## config.mk

```make
export PLATFORM = asap7
export DESIGN_NAME = controller_sequencer
export DESIGN_NICKNAME = d
export VERILOG_FILES = /design/src/rtl/controller_sequencer_pkg.sv /design/src/rtl/controller_sequencer_microcode_decode.sv /design/src/rtl/controller_sequencer.sv
export SDC_FILE = /design/constraint.sdc
export NUM_CORES = 1
export LEC_CHECK = 0
export BUFFER_PORTS_ARGS = -buffer_cell BUFx2_ASAP7_75t_R
export CORE_MARGIN = 1
export CORE_UTILIZATION = 46
export CORNER = WC
export DETAILED_ROUTE_END_ITERATION = 10
export GPL_TIMING_DRIVEN = 0
export PLACE_DENSITY = 0.76
export SETUP_SLACK_MARGIN = 10.0
export SYNTH_ARGS = -nofsm -noshare
export SYNTH_HDL_FRONTEND = slang
export SYNTH_SLANG_ARGS = --single-unit
```

## constraint.sdc

```tcl
# times in ps, capacitances in fF
create_clock -name mclk -period 430 [get_ports mclk]
set_input_delay 0 -clock mclk [delete_from_list [all_inputs] [get_ports mclk]]
set_output_delay 0 -clock mclk [all_outputs]
set_load 0.5 [all_outputs]
```

## src/rtl/controller_sequencer_pkg.sv

```systemverilog
// rtl/controller_sequencer_pkg.sv - shared constants for the SAP-1 control sequencer
//
// Holds the opcode map, the T-state encoding and the bit positions of the
// control word, so the decoder, the sequencer and the datapath top level all
// refer to control lines by name.
package controller_sequencer_pkg;

  localparam int OPCODE_W = 4;

  localparam logic [OPCODE_W-1:0] OP_LDA = 4'd0;
  localparam logic [OPCODE_W-1:0] OP_ADD = 4'd1;
  localparam logic [OPCODE_W-1:0] OP_SUB = 4'd2;
  localparam logic [OPCODE_W-1:0] OP_STA = 4'd4;
  localparam logic [OPCODE_W-1:0] OP_LDI = 4'd5;
  localparam logic [OPCODE_W-1:0] OP_JMP = 4'd6;
  localparam logic [OPCODE_W-1:0] OP_JC  = 4'd7;
  localparam logic [OPCODE_W-1:0] OP_JZ  = 4'd8;
  localparam logic [OPCODE_W-1:0] OP_OUT = 4'd14;
  localparam logic [OPCODE_W-1:0] OP_HLT = 4'd15;

  typedef enum logic [2:0] {
    T1 = 3'd0,
    T2 = 3'd1,
    T3 = 3'd2,
    T4 = 3'd3,
    T5 = 3'd4
  } step_t;

  // Control word bit positions. CW_HLT is an internal request, not a datapath line.
  localparam int CW_PC_INC     = 0;
  localparam int CW_PC_OUT     = 1;
  localparam int CW_PC_LOAD    = 2;
  localparam int CW_MAR_LOAD   = 3;
  localparam int CW_RAM_OUT    = 4;
  localparam int CW_RAM_LOAD   = 5;
  localparam int CW_IR_LOAD    = 6;
  localparam int CW_IR_OUT     = 7;
  localparam int CW_A_LOAD     = 8;
  localparam int CW_A_OUT      = 9;
  localparam int CW_B_LOAD     = 10;
  localparam int CW_ALU_SUB    = 11;
  localparam int CW_ALU_OUT    = 12;
  localparam int CW_FLAGS_LOAD = 13;
  localparam int CW_OUT_LOAD   = 14;
  localparam int CW_HLT        = 15;
  localparam int CW_WIDTH      = 16;

endpackage

```

## src/rtl/controller_sequencer_microcode_decode.sv

```systemverilog
// rtl/controller_sequencer_microcode_decode.sv - combinational microcode ROM
//
// Ports:
//   step      current T-state
//   opcode    instruction register opcode field (used in T3..T5 only)
//   carry     registered carry flag (JC)
//   zero      registered zero flag (JZ)
//   ctrl      control word, bit positions from the package
//   last_step 1 when the current step ends the instruction
module microcode_decode
  import controller_sequencer_pkg::*;
#(
  parameter int OPCODE_WIDTH = 4
) (
  input  step_t                   step,
  input  logic [OPCODE_WIDTH-1:0] opcode,
  input  logic                    carry,
  input  logic                    zero,
  output logic [CW_WIDTH-1:0]     ctrl,
  output logic                    last_step
);

  always_comb begin
    ctrl      = '0;
    last_step = 1'b0;
    case (step)
      T1: begin
        ctrl[CW_PC_OUT]   = 1'b1;
        ctrl[CW_MAR_LOAD] = 1'b1;
      end
      T2: begin
        ctrl[CW_RAM_OUT] = 1'b1;
        ctrl[CW_IR_LOAD] = 1'b1;
        ctrl[CW_PC_INC]  = 1'b1;
      end
      default: begin
        // Any execute step past an opcode's length ends it, so an
        // unreachable step can never wedge the counter.
        last_step = 1'b1;
        case (opcode)
          OPCODE_WIDTH'(OP_LDA), OPCODE_WIDTH'(OP_STA): begin
            if (step == T3) begin
              ctrl[CW_IR_OUT]   = 1'b1;
              ctrl[CW_MAR_LOAD] = 1'b1;
              last_step         = 1'b0;
            end else if (step == T4) begin
              if (opcode == OPCODE_WIDTH'(OP_LDA)) begin
                ctrl[CW_RAM_OUT] = 1'b1;
                ctrl[CW_A_LOAD]  = 1'b1;
              end else begin
                ctrl[CW_A_OUT]    = 1'b1;
                ctrl[CW_RAM_LOAD] = 1'b1;
              end
            end
          end
          OPCODE_WIDTH'(OP_ADD), OPCODE_WIDTH'(OP_SUB): begin
            if (step == T3) begin
              ctrl[CW_IR_OUT]   = 1'b1;
              ctrl[CW_MAR_LOAD] = 1'b1;
              last_step         = 1'b0;
            end else if (step == T4) begin
              ctrl[CW_RAM_OUT] = 1'b1;
              ctrl[CW_B_LOAD]  = 1'b1;
              last_step        = 1'b0;
            end else if (step == T5) begin
              ctrl[CW_ALU_OUT]    = 1'b1;
              ctrl[CW_A_LOAD]     = 1'b1;
              ctrl[CW_FLAGS_LOAD] = 1'b1;
              ctrl[CW_ALU_SUB]    = (opcode == OPCODE_WIDTH'(OP_SUB));
            end
          end
          OPCODE_WIDTH'(OP_LDI): begin
            if (step == T3) begin
              ctrl[CW_IR_OUT] = 1'b1;
              ctrl[CW_A_LOAD] = 1'b1;
            end
          end
          OPCODE_WIDTH'(OP_JMP), OPCODE_WIDTH'(OP_JC), OPCODE_WIDTH'(OP_JZ): begin
            if (step == T3) begin
              // Flags are taken live, so a flag change inside T3 shows at once.
              if ((opcode == OPCODE_WIDTH'(OP_JMP)) ||
                  ((opcode == OPCODE_WIDTH'(OP_JC)) && carry) ||
                  ((opcode == OPCODE_WIDTH'(OP_JZ)) && zero)) begin
                ctrl[CW_IR_OUT]  = 1'b1;
                ctrl[CW_PC_LOAD] = 1'b1;
              end
            end
          end
          OPCODE_WIDTH'(OP_OUT): begin
            if (step == T3) begin
              ctrl[CW_A_OUT]    = 1'b1;
              ctrl[CW_OUT_LOAD] = 1'b1;
            end
          end
          OPCODE_WIDTH'(OP_HLT): begin
            if (step == T3) begin
              ctrl[CW_HLT] = 1'b1;
            end
          end
          default: begin
          end
        endcase
      end
    endcase
  end

endmodule

```

## src/rtl/controller_sequencer.sv

```systemverilog
// rtl/controller_sequencer.sv - SAP-1 T-state sequencer with sticky halt
//
// Ports:
//   mclk, rst_n           clock, asynchronous active-low reset
//   mclk_en               clock enable for the step and halt registers
//   i_opcode              instruction register opcode field
//   i_flag_carry/zero     registered ALU flags
//   o_step                current T-state (0=T1 .. 4=T5)
//   o_pc_* .. o_out_load  datapath control lines (combinational)
//   o_halt                sticky halt, also the program counter halt input
module controller_sequencer
  import controller_sequencer_pkg::*;
#(
  parameter int OPCODE_WIDTH = 4
) (
  input  logic                    mclk,
  input  logic                    rst_n,
  input  logic                    mclk_en,
  input  logic [OPCODE_WIDTH-1:0] i_opcode,
  input  logic                    i_flag_carry,
  input  logic                    i_flag_zero,
  output logic [2:0]              o_step,
  output logic                    o_pc_inc,
  output logic                    o_pc_out,
  output logic                    o_pc_load,
  output logic                    o_mar_load,
  output logic                    o_ram_out,
  output logic                    o_ram_load,
  output logic                    o_ir_load,
  output logic                    o_ir_out,
  output logic                    o_a_load,
  output logic                    o_a_out,
  output logic                    o_b_load,
  output logic                    o_alu_sub,
  output logic                    o_alu_out,
  output logic                    o_flags_load,
  output logic                    o_out_load,
  output logic                    o_halt
);

  step_t               step;
  logic                halted;
  logic [CW_WIDTH-1:0] ctrl;
  logic [CW_WIDTH-1:0] ctrl_gated;
  logic                last_step;

  microcode_decode #(
    .OPCODE_WIDTH(OPCODE_WIDTH)
  ) u_decode (
    .step      (step),
    .opcode    (i_opcode),
    .carry     (i_flag_carry),
    .zero      (i_flag_zero),
    .ctrl      (ctrl),
    .last_step (last_step)
  );

  // Once halted the step stays at T3 (where HLT was decoded) until reset.
  always_ff @(posedge mclk or negedge rst_n) begin
    if (!rst_n) begin
      step   <= T1;
      halted <= 1'b0;
    end else if (mclk_en && !halted) begin
      if (ctrl[CW_HLT]) begin
        halted <= 1'b1;
      end else if (last_step) begin
        step <= T1;
      end else begin
        step <= step_t'(step + 3'd1);
      end
    end
  end

  assign ctrl_gated = halted ? '0 : ctrl;

  assign o_step       = step;
  assign o_halt       = halted;
  assign o_pc_inc     = ctrl_gated[CW_PC_INC];
  assign o_pc_out     = ctrl_gated[CW_PC_OUT];
  assign o_pc_load    = ctrl_gated[CW_PC_LOAD];
  assign o_mar_load   = ctrl_gated[CW_MAR_LOAD];
  assign o_ram_out    = ctrl_gated[CW_RAM_OUT];
  assign o_ram_load   = ctrl_gated[CW_RAM_LOAD];
  assign o_ir_load    = ctrl_gated[CW_IR_LOAD];
  assign o_ir_out     = ctrl_gated[CW_IR_OUT];
  assign o_a_load     = ctrl_gated[CW_A_LOAD];
  assign o_a_out      = ctrl_gated[CW_A_OUT];
  assign o_b_load     = ctrl_gated[CW_B_LOAD];
  assign o_alu_sub    = ctrl_gated[CW_ALU_SUB];
  assign o_alu_out    = ctrl_gated[CW_ALU_OUT];
  assign o_flags_load = ctrl_gated[CW_FLAGS_LOAD];
  assign o_out_load   = ctrl_gated[CW_OUT_LOAD];

endmodule

```

==> results of run 1 <==
final timing paths:
check / from / endpoint
min reg2reg: o_step[1] / o_step[1]
min: rst_n / o_step[2]
max in group asynchronous: rst_n / o_halt
max: o_step[1] / o_a_out
max reg2reg: o_step[0] / o_step[2]
min in group mclk: i_opcode[3] / o_step[1]
registers in the layout, summed over array words and instances, names as in the netlist:
name    cells
o_step      3
o_halt      1
logic make-up after synthesis:
group,after synthesis,share of synthesized area [%]
and+or+nand+nor,36,47.0
buffers and inverters,15,16.7
adders and majority gates,1,1.71
DFF,4,19.8
other,1,0.570
AOI/OAI and AO/OA,9,12.0
xor gates and xnor gates,1,2.28
layout make-up:
class | instances | area (µm²)
buffer | 7 | 0.802
multi-input combinational | 47 | 4.83
timing repair buffer | 30 | 2.19
fill | 103 | 4.29
sequential | 4 | 1.52
tie | 4 | 0.175
tap | 28 | 0.816
inverter | 8 | 0.481
clock buffer | 3 | 0.219
power by group:
group | total (µW) | internal, µW | switching, µW | leakage, µW
Sequential | 14.7 | 13.2 | 1.53 | 0.00891
Clock | 8.78 | 5.45 | 3.32 | 0.00283
Combinational | 61.2 | 32.5 | 28.5 | 0.140
Total | 84.7 | 51.1 | 33.4 | 0.152
worst max-delay path, stage by stage, from the launching register on:
cell,delay [ps]
DFFASRHQNx1,90
BUFx6f,41
NOR2x1,21
AND5x1,65
AND2x2,35
OR2x6,29
BUFx2,24
routing by layer:
layer | part of all wire, % | GRT usage (%) | vias up
M1 | - | - | 302
M2 | 34 | 13.1 | 398
M3 | 43 | 11.5 | 74
M4 | 18 | 3.90 | 11
M5 | 3.6 | 1.70 | 0
M6 | 0 | 0 | 0
M7 | 0 | 0 | -
placed cells by master (no fill, tap or decap), types with 4 or more instances in the layout:
cell / synthesis / final
OR3x1: 4 / 4
AND2x2: 6 / 6
TIEHIx1: 1 / 4
AND4x1: 9 / 9
DFFASRHQNx1: 4 / 4
BUFx6f: 4 / 4
BUFx2: 3 / 36
NOR2x1: 4 / 4
OA21x2: 5 / 5
INVx1: 5 / 5
per-stage QoR:
stage | power [µW] | instances | hold slack (ps)
2_1_floorplan | 59.2 | 70 | -28.2
3_5_place_dp | 76.0 | 124 | -3.69
6_report | 84.7 | 131 | 10.5
5_1_grt | 88.9 | 131 | 10.6
4_1_cts | 85.4 | 131 | 9.80
3_3_place_gp | 75.6 | 124 | -4.25
==> flow_summary_export.csv, run 1 <==
group,metric,value,unit
critical_path,rr_worst_depth,5,
logic_synthesis,synthArstFlopShare,100,%
timing,clock_skew,2.40,ps
clocking,path_clk_slew,15,ps
logic_synthesis,synth_cell_type_count,27,
timing,hold_viol,0,
status,outcome,"finished, final reports clean",
detailed_routing,num_vias,785,
pwr,power_density,7680,mW/mm²
timing,tightest_slew,67.6,ps
clocking,cts_buffer_depth,2,
logic_synthesis,avgSynthCellArea,0.114,µm²
place,placed_area,10.5,µm²
place,numPortBuffers,26,
layout,syn_to_final_growth,43.7,%
global_route,grt_pass1_vias,727,
pwr,power.leakage,0.152,µW
detailed_routing,remaining_drc_errors,0,
timing,worst_slack,72.3,ps
floorplanning,dieWidth,6.08,µm
clocking,cts_tree,"done",
logic_synthesis,yosysMostFrequentCell,"AND4x1",
layout,final_cell_area,11.0,µm²
detailed_routing,wl_m3,73,µm
timing,timing.final.crit_share,83.2,%
floorplanning,die_y,6.08,µm
clocking,cts_buffers,3,
clocking,root_buffer,"BUFx2",
layout,drive_gt1_share,60.2,%
logic_synthesis,synthDominantCellAreaShare,19.8,%
timing,fmax,2800,MHz
layout,num_antenna_cells,0,
logic_synthesis,synth_area,7.67,µm²
logic_synthesis,ys_warn_count,1,
global_route,grt_pass1_wl,286,µm
detailed_routing,m4WireLength,30,µm
global_route,track_usage,6.16,%
critical_path,critPathArrivalTime,358,ps
detailed_routing,wirelength_m2,58,µm
timing,rsz0062_at_grt,"no",
floorplanning,coreArea,15.3,µm²
detailed_routing,drt_iter0_drc,0,
critical_path,cp_max_fo,7,
timing,min_period,358,ps
critical_path,required,430,ps
run,drv_cap,0,
detailed_routing,drtAntennaViolNets,0,
global_route,grt_max_degree,10,
logic_synthesis,synth_top_cells_by_area,"DFFASRHQNx1 20%, AND4x1 12%, BUFx6f 7.6%",
layout,fin_util,72.0,%
logic_synthesis,ys_seq_area_share,19.8,%
layout,nNetsFinal,114,
hold_path,hp-class,"input port to async pin",
place,hpwl,141,µm
pwr,ir_worst_vdd,2390,µV
logic_synthesis,ys_ff_latch,4,
place,pre_cts_ws,112,ps
critical_path,r2r_slack,111,ps
logic_synthesis,synth_flop_cell,"DFFASRHQNx1",
critical_path,startpoint_type,"register",
clocking,cts-hold-fix-buffers,4,
place,gp_congestion,0.502,
floorplanning,ios,28,
clocking,cts_max_level,1,
timing,finalSetupTns,0,ps
global_route,overflow,0,
critical_path,endpoint_kind,"primary output",
timing,maxSlewHeadroom,78.9,%
logic_synthesis,yosysTopAreaCell,"DFFASRHQNx1",
clocking,cts_sinks,4,
detailed_routing,routed_wl,169,µm
floorplanning,dieArea,37.0,µm²
detailed_routing,vias_per_cell,5.99,
clocking,cts_setup_buffers,0,
floorplanning,core.rowCount,14,
detailed_routing,avgRoutedWirePerCell,1.29,µm
floorplanning,start_util,50.1,%
timing,drv_slew,0,
logic_synthesis,ys_top_cells_by_count,"9 x AND4x1, 6 x AND2x2, 5 x INVx1, 5 x OA21x2",
clocking,cts_resized,0,
logic_synthesis,syn_inst,67,
clocking,clk-insertion-delay-late,50,ps
timing,setup_violations,0,
critical_path,crit_type,"register to primary output",
detailed_routing,dr.pass1.iters,1,
(Power assumes the default switching activity.)
==> run 2: changes to the inputs <==
--- a/config.mk
+++ b/config.mk
@@ -7,11 +7,11 @@
 export LEC_CHECK = 0
 export BUFFER_PORTS_ARGS = -buffer_cell BUFx2_ASAP7_75t_R
 export CORE_MARGIN = 1
-export CORE_UTILIZATION = 46
+export CORE_UTILIZATION = 42
 export CORNER = WC
 export DETAILED_ROUTE_END_ITERATION = 10
 export GPL_TIMING_DRIVEN = 0
-export PLACE_DENSITY = 0.76
+export PLACE_DENSITY = 0.74
 export SETUP_SLACK_MARGIN = 10.0
 export SYNTH_ARGS = -nofsm -noshare
 export SYNTH_HDL_FRONTEND = slang
==> constraint.sdc (replaced) <==
# times in ps, capacitances in fF
create_clock -name mclk -period 287 [get_ports mclk]
set_input_delay 0 -clock mclk [delete_from_list [all_inputs] [get_ports mclk]]
set_output_delay 0 -clock mclk [all_outputs]
set_load 0.5 [all_outputs]
==> run 2 against run 1 <==
The flow now finishes with violations (negative setup slack). Cell count grew 11%. Via count increased by 3.9%. Core utilization up 4.0 points. Highest routed layer unchanged.
==> flow_summary_export.csv, run 2 (synthesis results as in run 1) <==
group,metric,value,unit
global_route,grtUsagem3,11.7,%
clocking,cts_tree,"done",
timing,timing.final.crit_share,122,%
status,outcome,"finished, violations left",
layout,regArea,1.52,µm²
pwr,power.leakage,0.202,µW
floorplanning,die_y,6.27,µm
layout,num_antenna_cells,0,
layout,drive_gt1_share,66.1,%
place,placed_area,10.6,µm²
pwr,total_power,166,µW
detailed_routing,drt_iter0_drc,0,
floorplanning,start_util,45.0,%
detailed_routing,num_vias,816,
pwr,ir_worst_vdd,4220,µV
global_route,busiest_layer,"M2",
detailed_routing,drtAntennaViolNets,0,
global_route,track_usage,6.20,%
layout,layout_commonest_cell,"BUFx2",
timing,maxSlewHeadroom,78.7,%
floorplanning,coreArea,17.1,µm²
detailed_routing,routed_wl,192,µm
floorplanning,dieWidth,6.27,µm
timing,fmax,2860,MHz
clocking,cts_buffers,3,
timing,tightest_slew,68.2,ps
place,hpwl,138,µm
layout,nFillCells,102,
place,gp_congestion,0.494,
detailed_routing,avgRoutedWirePerCell,1.32,µm
layout,nNetsFinal,126,
clocking,clk-insertion-delay-late,50,ps
critical_path,cp_max_fo,4,
critical_path,crit_chain,"BUFx6f, INVx6, AND4x1, AND4x2, OR2x6, BUFx6f",
global_route,m4_usage,1.86,%
layout,syn_to_final_growth,69.0,%
floorplanning,core.rowCount,15,
layout,final_cell_area,13.0,µm²
detailed_routing,remaining_drc_errors,0,
detailed_routing,dr.pass1.iters,1,
critical_path,startpoint_type,"register",
timing,drv_slew,0,
critical_path,critPathArrivalTime,350,ps
timing,clock_skew,2.19,ps
clocking,root_buffer,"BUFx2",
timing,worst_slack,-62.8,ps
global_route,grt_pass1_wl,327,µm
critical_path,required,287,ps
timing,hold_viol,0,
critical_path,slowest_stage,"DFFASRHQNx1",
critical_path,endpoint_kind,"primary output",
critical_path,crit_type,"register to primary output",
clocking,cts_sinks,4,
layout,multi_input_area,5.18,µm²
status,violations,"negative setup slack",
pwr,power_density,12800,mW/mm²
clocking,path_clk_slew,15,ps
hold_path,hp-class,"input port to register",
clocking,cts_max_level,1,
timing,min_period,350,ps
global_route,grt_pass1_vias,775,
detailed_routing,vias_per_cell,5.63,
timing,rsz0062_at_grt,"yes",
global_route,grtUsagem2,14.3,%
place,numPortBuffers,26,
global_route,grt_max_degree,10,
global_route,overflow,0,
critical_path,max_stage_delay,90,ps
critical_path,crit_path_frequent_cell,"BUFx6f",
run,drv_cap,0,
clocking,cts_buffer_depth,2,
floorplanning,ios,28,
timing,setup_violations,18,
layout,final_cell_mix,"25 x BUFx2, 18 x BUFx3, 9 x BUFx6f, 9 x AND4x1",
layout,largest_register_ffs,3,
floorplanning,dieArea,39.4,µm²
[run 2: changes by cell type in the layout (fill, tap and decap cells not counted), sizes merged]
| cell | before | now |
|---|---|---|
| BUF | 40 | 52 |
[run 2: worst paths after layout]
path,startpoint,endpoint,slack (ps),cells after the start
min in group asynchronous,rst_n,o_step[1],13,4
max in group asynchronous,rst_n,o_halt,257,4
worst min register to register,o_step[1],o_step[1],155,4
worst min-delay path,mclk_en,o_halt,10,3
worst max register to register,o_step[1],o_step[0],-39,7
worst max-delay path,o_step[1],o_a_out,-63,6
[run 2: metal layers]
metal	wire length (µm)	vias to the layer above
M7	0	-
M6	0	0
M5	9	0
M4	16	12
M3	88	58
M2	78	420
M1	-	326
[run 2: worst max-delay path: cells and delay by family (launching register included)]
kind	cells	cell delay [ps]
flip-flops	1	90
AND/OR/NAND/NOR	3	134
buffers and inverters	3	73
[run 2: what timing repair did]
| item | in CTS | in global routing |
|---|---|---|
| setup buffers | 11 | 1 |
| gates resized for setup | 26 | 7 |
| gates cloned | 0 | 0 |
| endpoints found under the setup margin | 18 | 19 |
| hold endpoints to repair | 5 | 0 |
| pin swaps | 11 | 6 |
| hold buffers | 4 | 0 |
[run 2: cell type report]
type                            count  share of cell area (%)
Clock buffer                        3                    1.69
Inverter                            8                    3.94
Tie cell                            4                    1.35
Multi-Input combinational cell     47                    39.9
Timing Repair Buffer               42                    28.2
Tap cell                           30                    6.75
Buffer                              7                    6.41
Sequential cell                     4                    11.7
[run 2: per-stage QoR]
| step | hold WS, ps | TNS [ps] | std cells | worst slack, ps | util (%) |
|---|---|---|---|---|---|
| after floorplan | -28.2 | -29.7 | 70 | -16.9 | - |
| final | 10.4 | -683 | 145 | -62.8 | 76.0 |
| after CTS | 10.0 | -656 | 144 | -60.7 | 74.7 |
| after detailed placement | -4.01 | -96.5 | 126 | -26.6 | 62.0 |
| after global placement | -4.26 | -88.7 | 126 | -24.9 | 62.0 |
| after global routing | 9.59 | -844 | 145 | -71.6 | 76.0 |
[run 2: power by group]
group          switching [µW]  internal [µW]
logic                    53.4           77.5
clock network            4.97           8.17
registers                2.39           19.7
==> run 3: changes to the inputs <==
==> constraint.sdc (replaced) <==
# times in ps, capacitances in fF
create_clock -name mclk -period 287 [get_ports mclk]
set_input_delay 57.4 -clock mclk [delete_from_list [all_inputs] [get_ports mclk]]
set_output_delay 57.4 -clock mclk [all_outputs]
set_load 0.5 [all_outputs]
==> run 3 against run 2 <==
The flow still finishes with violations (negative setup slack). Global-route usage down 0.13 points. Core utilization up 3.8 points. Critical path type unchanged. Clock power about the same.
==> flow_summary_export.csv, run 3 (synthesis results as in run 1) <==
group,metric,value,unit
detailed_routing,drt_iter0_drc,7,
layout,multi_input_area,5.18,µm²
place,hpwl,141,µm
global_route,grt_pass1_wl,321,µm
timing,drv_slew,0,
floorplanning,ios,28,
critical_path,cp_max_fo,5,
critical_path,startpoint_type,"register",
clocking,clk-insertion-delay-late,51,ps
critical_path,required,230,ps
detailed_routing,wl_m3,96,µm
clocking,path_clk_slew,15,ps
run,drv_cap,0,
place,numPortBuffers,26,
layout,drive_gt1_share,67.5,%
clocking,cts_buffers,3,
timing,worst_slack,-120,ps
floorplanning,core.rowCount,15,
detailed_routing,num_vias,831,
status,outcome,"finished, violations left",
global_route,grt_pass1_vias,777,
timing,fin_hold_ws,21.6,ps
global_route,track_usage,6.08,%
status,violations,"negative setup slack",
detailed_routing,vias_per_cell,5.65,
timing,hold_viol,0,
layout,num_antenna_cells,0,
timing,clock_skew,2.44,ps
detailed_routing,wirelength_m2,82,µm
timing,min_period,407,ps
detailed_routing,dr.pass1.iters,2,
critical_path,crit_type,"register to primary output",
timing,maxSlewHeadroom,79.3,%
timing,tightest_slew,66.1,ps
layout,final_cell_area,13.6,µm²
layout,regArea,1.52,µm²
hold_path,hp-class,"input port to async pin",
layout,final_cell_mix,"23 x BUFx2, 16 x BUFx6f, 15 x BUFx3",
critical_path,endpoint_kind,"primary output",
layout,largest_register_ffs,3,
timing,rsz0062_at_grt,"yes",
detailed_routing,drtAntennaViolNets,0,
place,placed_area,10.9,µm²
layout,fin_util,79.8,%
floorplanning,start_util,45.0,%
pwr,ir_worst_vdd,4960,µV
detailed_routing,avgRoutedWirePerCell,1.39,µm
place,gp_congestion,0.495,
layout,syn_to_final_growth,77.6,%
global_route,overflow,0,
critical_path,critPathArrivalTime,350,ps
detailed_routing,remaining_drc_errors,0,
layout,layout_commonest_cell,"BUFx2",
place,pre_cts_ws,-72.0,ps
clocking,root_buffer,"BUFx2",
floorplanning,die_y,6.27,µm
floorplanning,dieArea,39.4,µm²
timing,setup_violations,22,
detailed_routing,routed_wl,205,µm
timing,timing.final.crit_share,142,%
clocking,cts_max_level,1,
floorplanning,coreArea,17.1,µm²
pwr,power.leakage,0.224,µW
timing,fmax,2460,MHz
pwr,total_power,185,µW
clocking,cts_buffer_depth,2,
pwr,power_density,13600,mW/mm²
global_route,grt_max_degree,10,
clocking,cts_tree,"done",
detailed_routing,m4WireLength,15,µm
layout,nFillCells,81,
layout,nNetsFinal,128,
floorplanning,dieWidth,6.27,µm
clocking,cts_sinks,4,
==> run 3: changes by cell type in the layout (fill, tap and decap cells not counted) <==
| cell | before | now |
|---|---|---|
| BUFx6f | 9 | 16 |
| BUFx3 | 18 | 15 |
| BUFx2 | 25 | 23 |
| INVx1 | 5 | 4 |
| INVx4 | 2 | 3 |
==> run 3: stage by stage <==
stage | setup TNS, ps | cells
3_3_place_gp | -679 | 126
3_5_place_dp | -698 | 126
6_report | -1840 | 147
2_1_floorplan | -174 | 70
5_1_grt | -2013 | 147
4_1_cts | -1556 | 138
==> run 3: critical path, stage by stage, from the launching register on <==
cell         delay [ps]
DFFASRHQNx1          90
BUFx6f               40
INVx6                13
AND4x1               53
AND4x1               51
OR3x2                28
BUFx3                22
==> run 3: layout make-up <==
cell class                 count  area share [%]
buffer                         7            6.64
clock buffer                   3            1.61
inverter                       8            4.07
multi-input combinational     47            38.0
sequential                     4            11.1
tap                           30            6.42
tie                            4            1.28
timing repair buffer          44            30.8
==> run 3: report_power, final <==
group / internal [µW] / switching, µW / leakage [µW] / total, µW
Combinational: 91.6 / 57.6 / 0.213 / 149
Clock: 8.17 / 5.19 / 0.00283 / 13.4
Sequential: 19.7 / 2.61 / 0.00891 / 22.3
Total: 119 / 65.4 / 0.224 / 185
==> run 3: what timing repair did <==
item	4_1_cts	5_1_grt
gates resized for setup	31	14
setup buffers	8	9
hold endpoints to repair	2	0
hold buffers	1	0
setup endpoints to repair	23	23
pin swaps	12	11
==> run 3: final timing paths <==
path                                   to  cells after the start      start  slack [ps]
worst max-delay path             o_a_load                      6  o_step[1]        -120
worst min-delay path            o_step[1]                      2      rst_n          22
worst max register to register  o_step[2]                      8  o_step[0]         -86
worst min register to register     o_halt                      3     o_halt         135
max in group asynchronous       o_step[0]                      2      rst_n         250
min in group mclk                  o_halt                      2    mclk_en          42
==> run 3: per-layer routing <==
layer / track usage [%] / share of wire, %
M7: 0 / 0
M6: 0 / 0
M5: 2.21 / 4.9
M4: 2.16 / 7.3
M3: 12.1 / 47
M2: 13.2 / 40
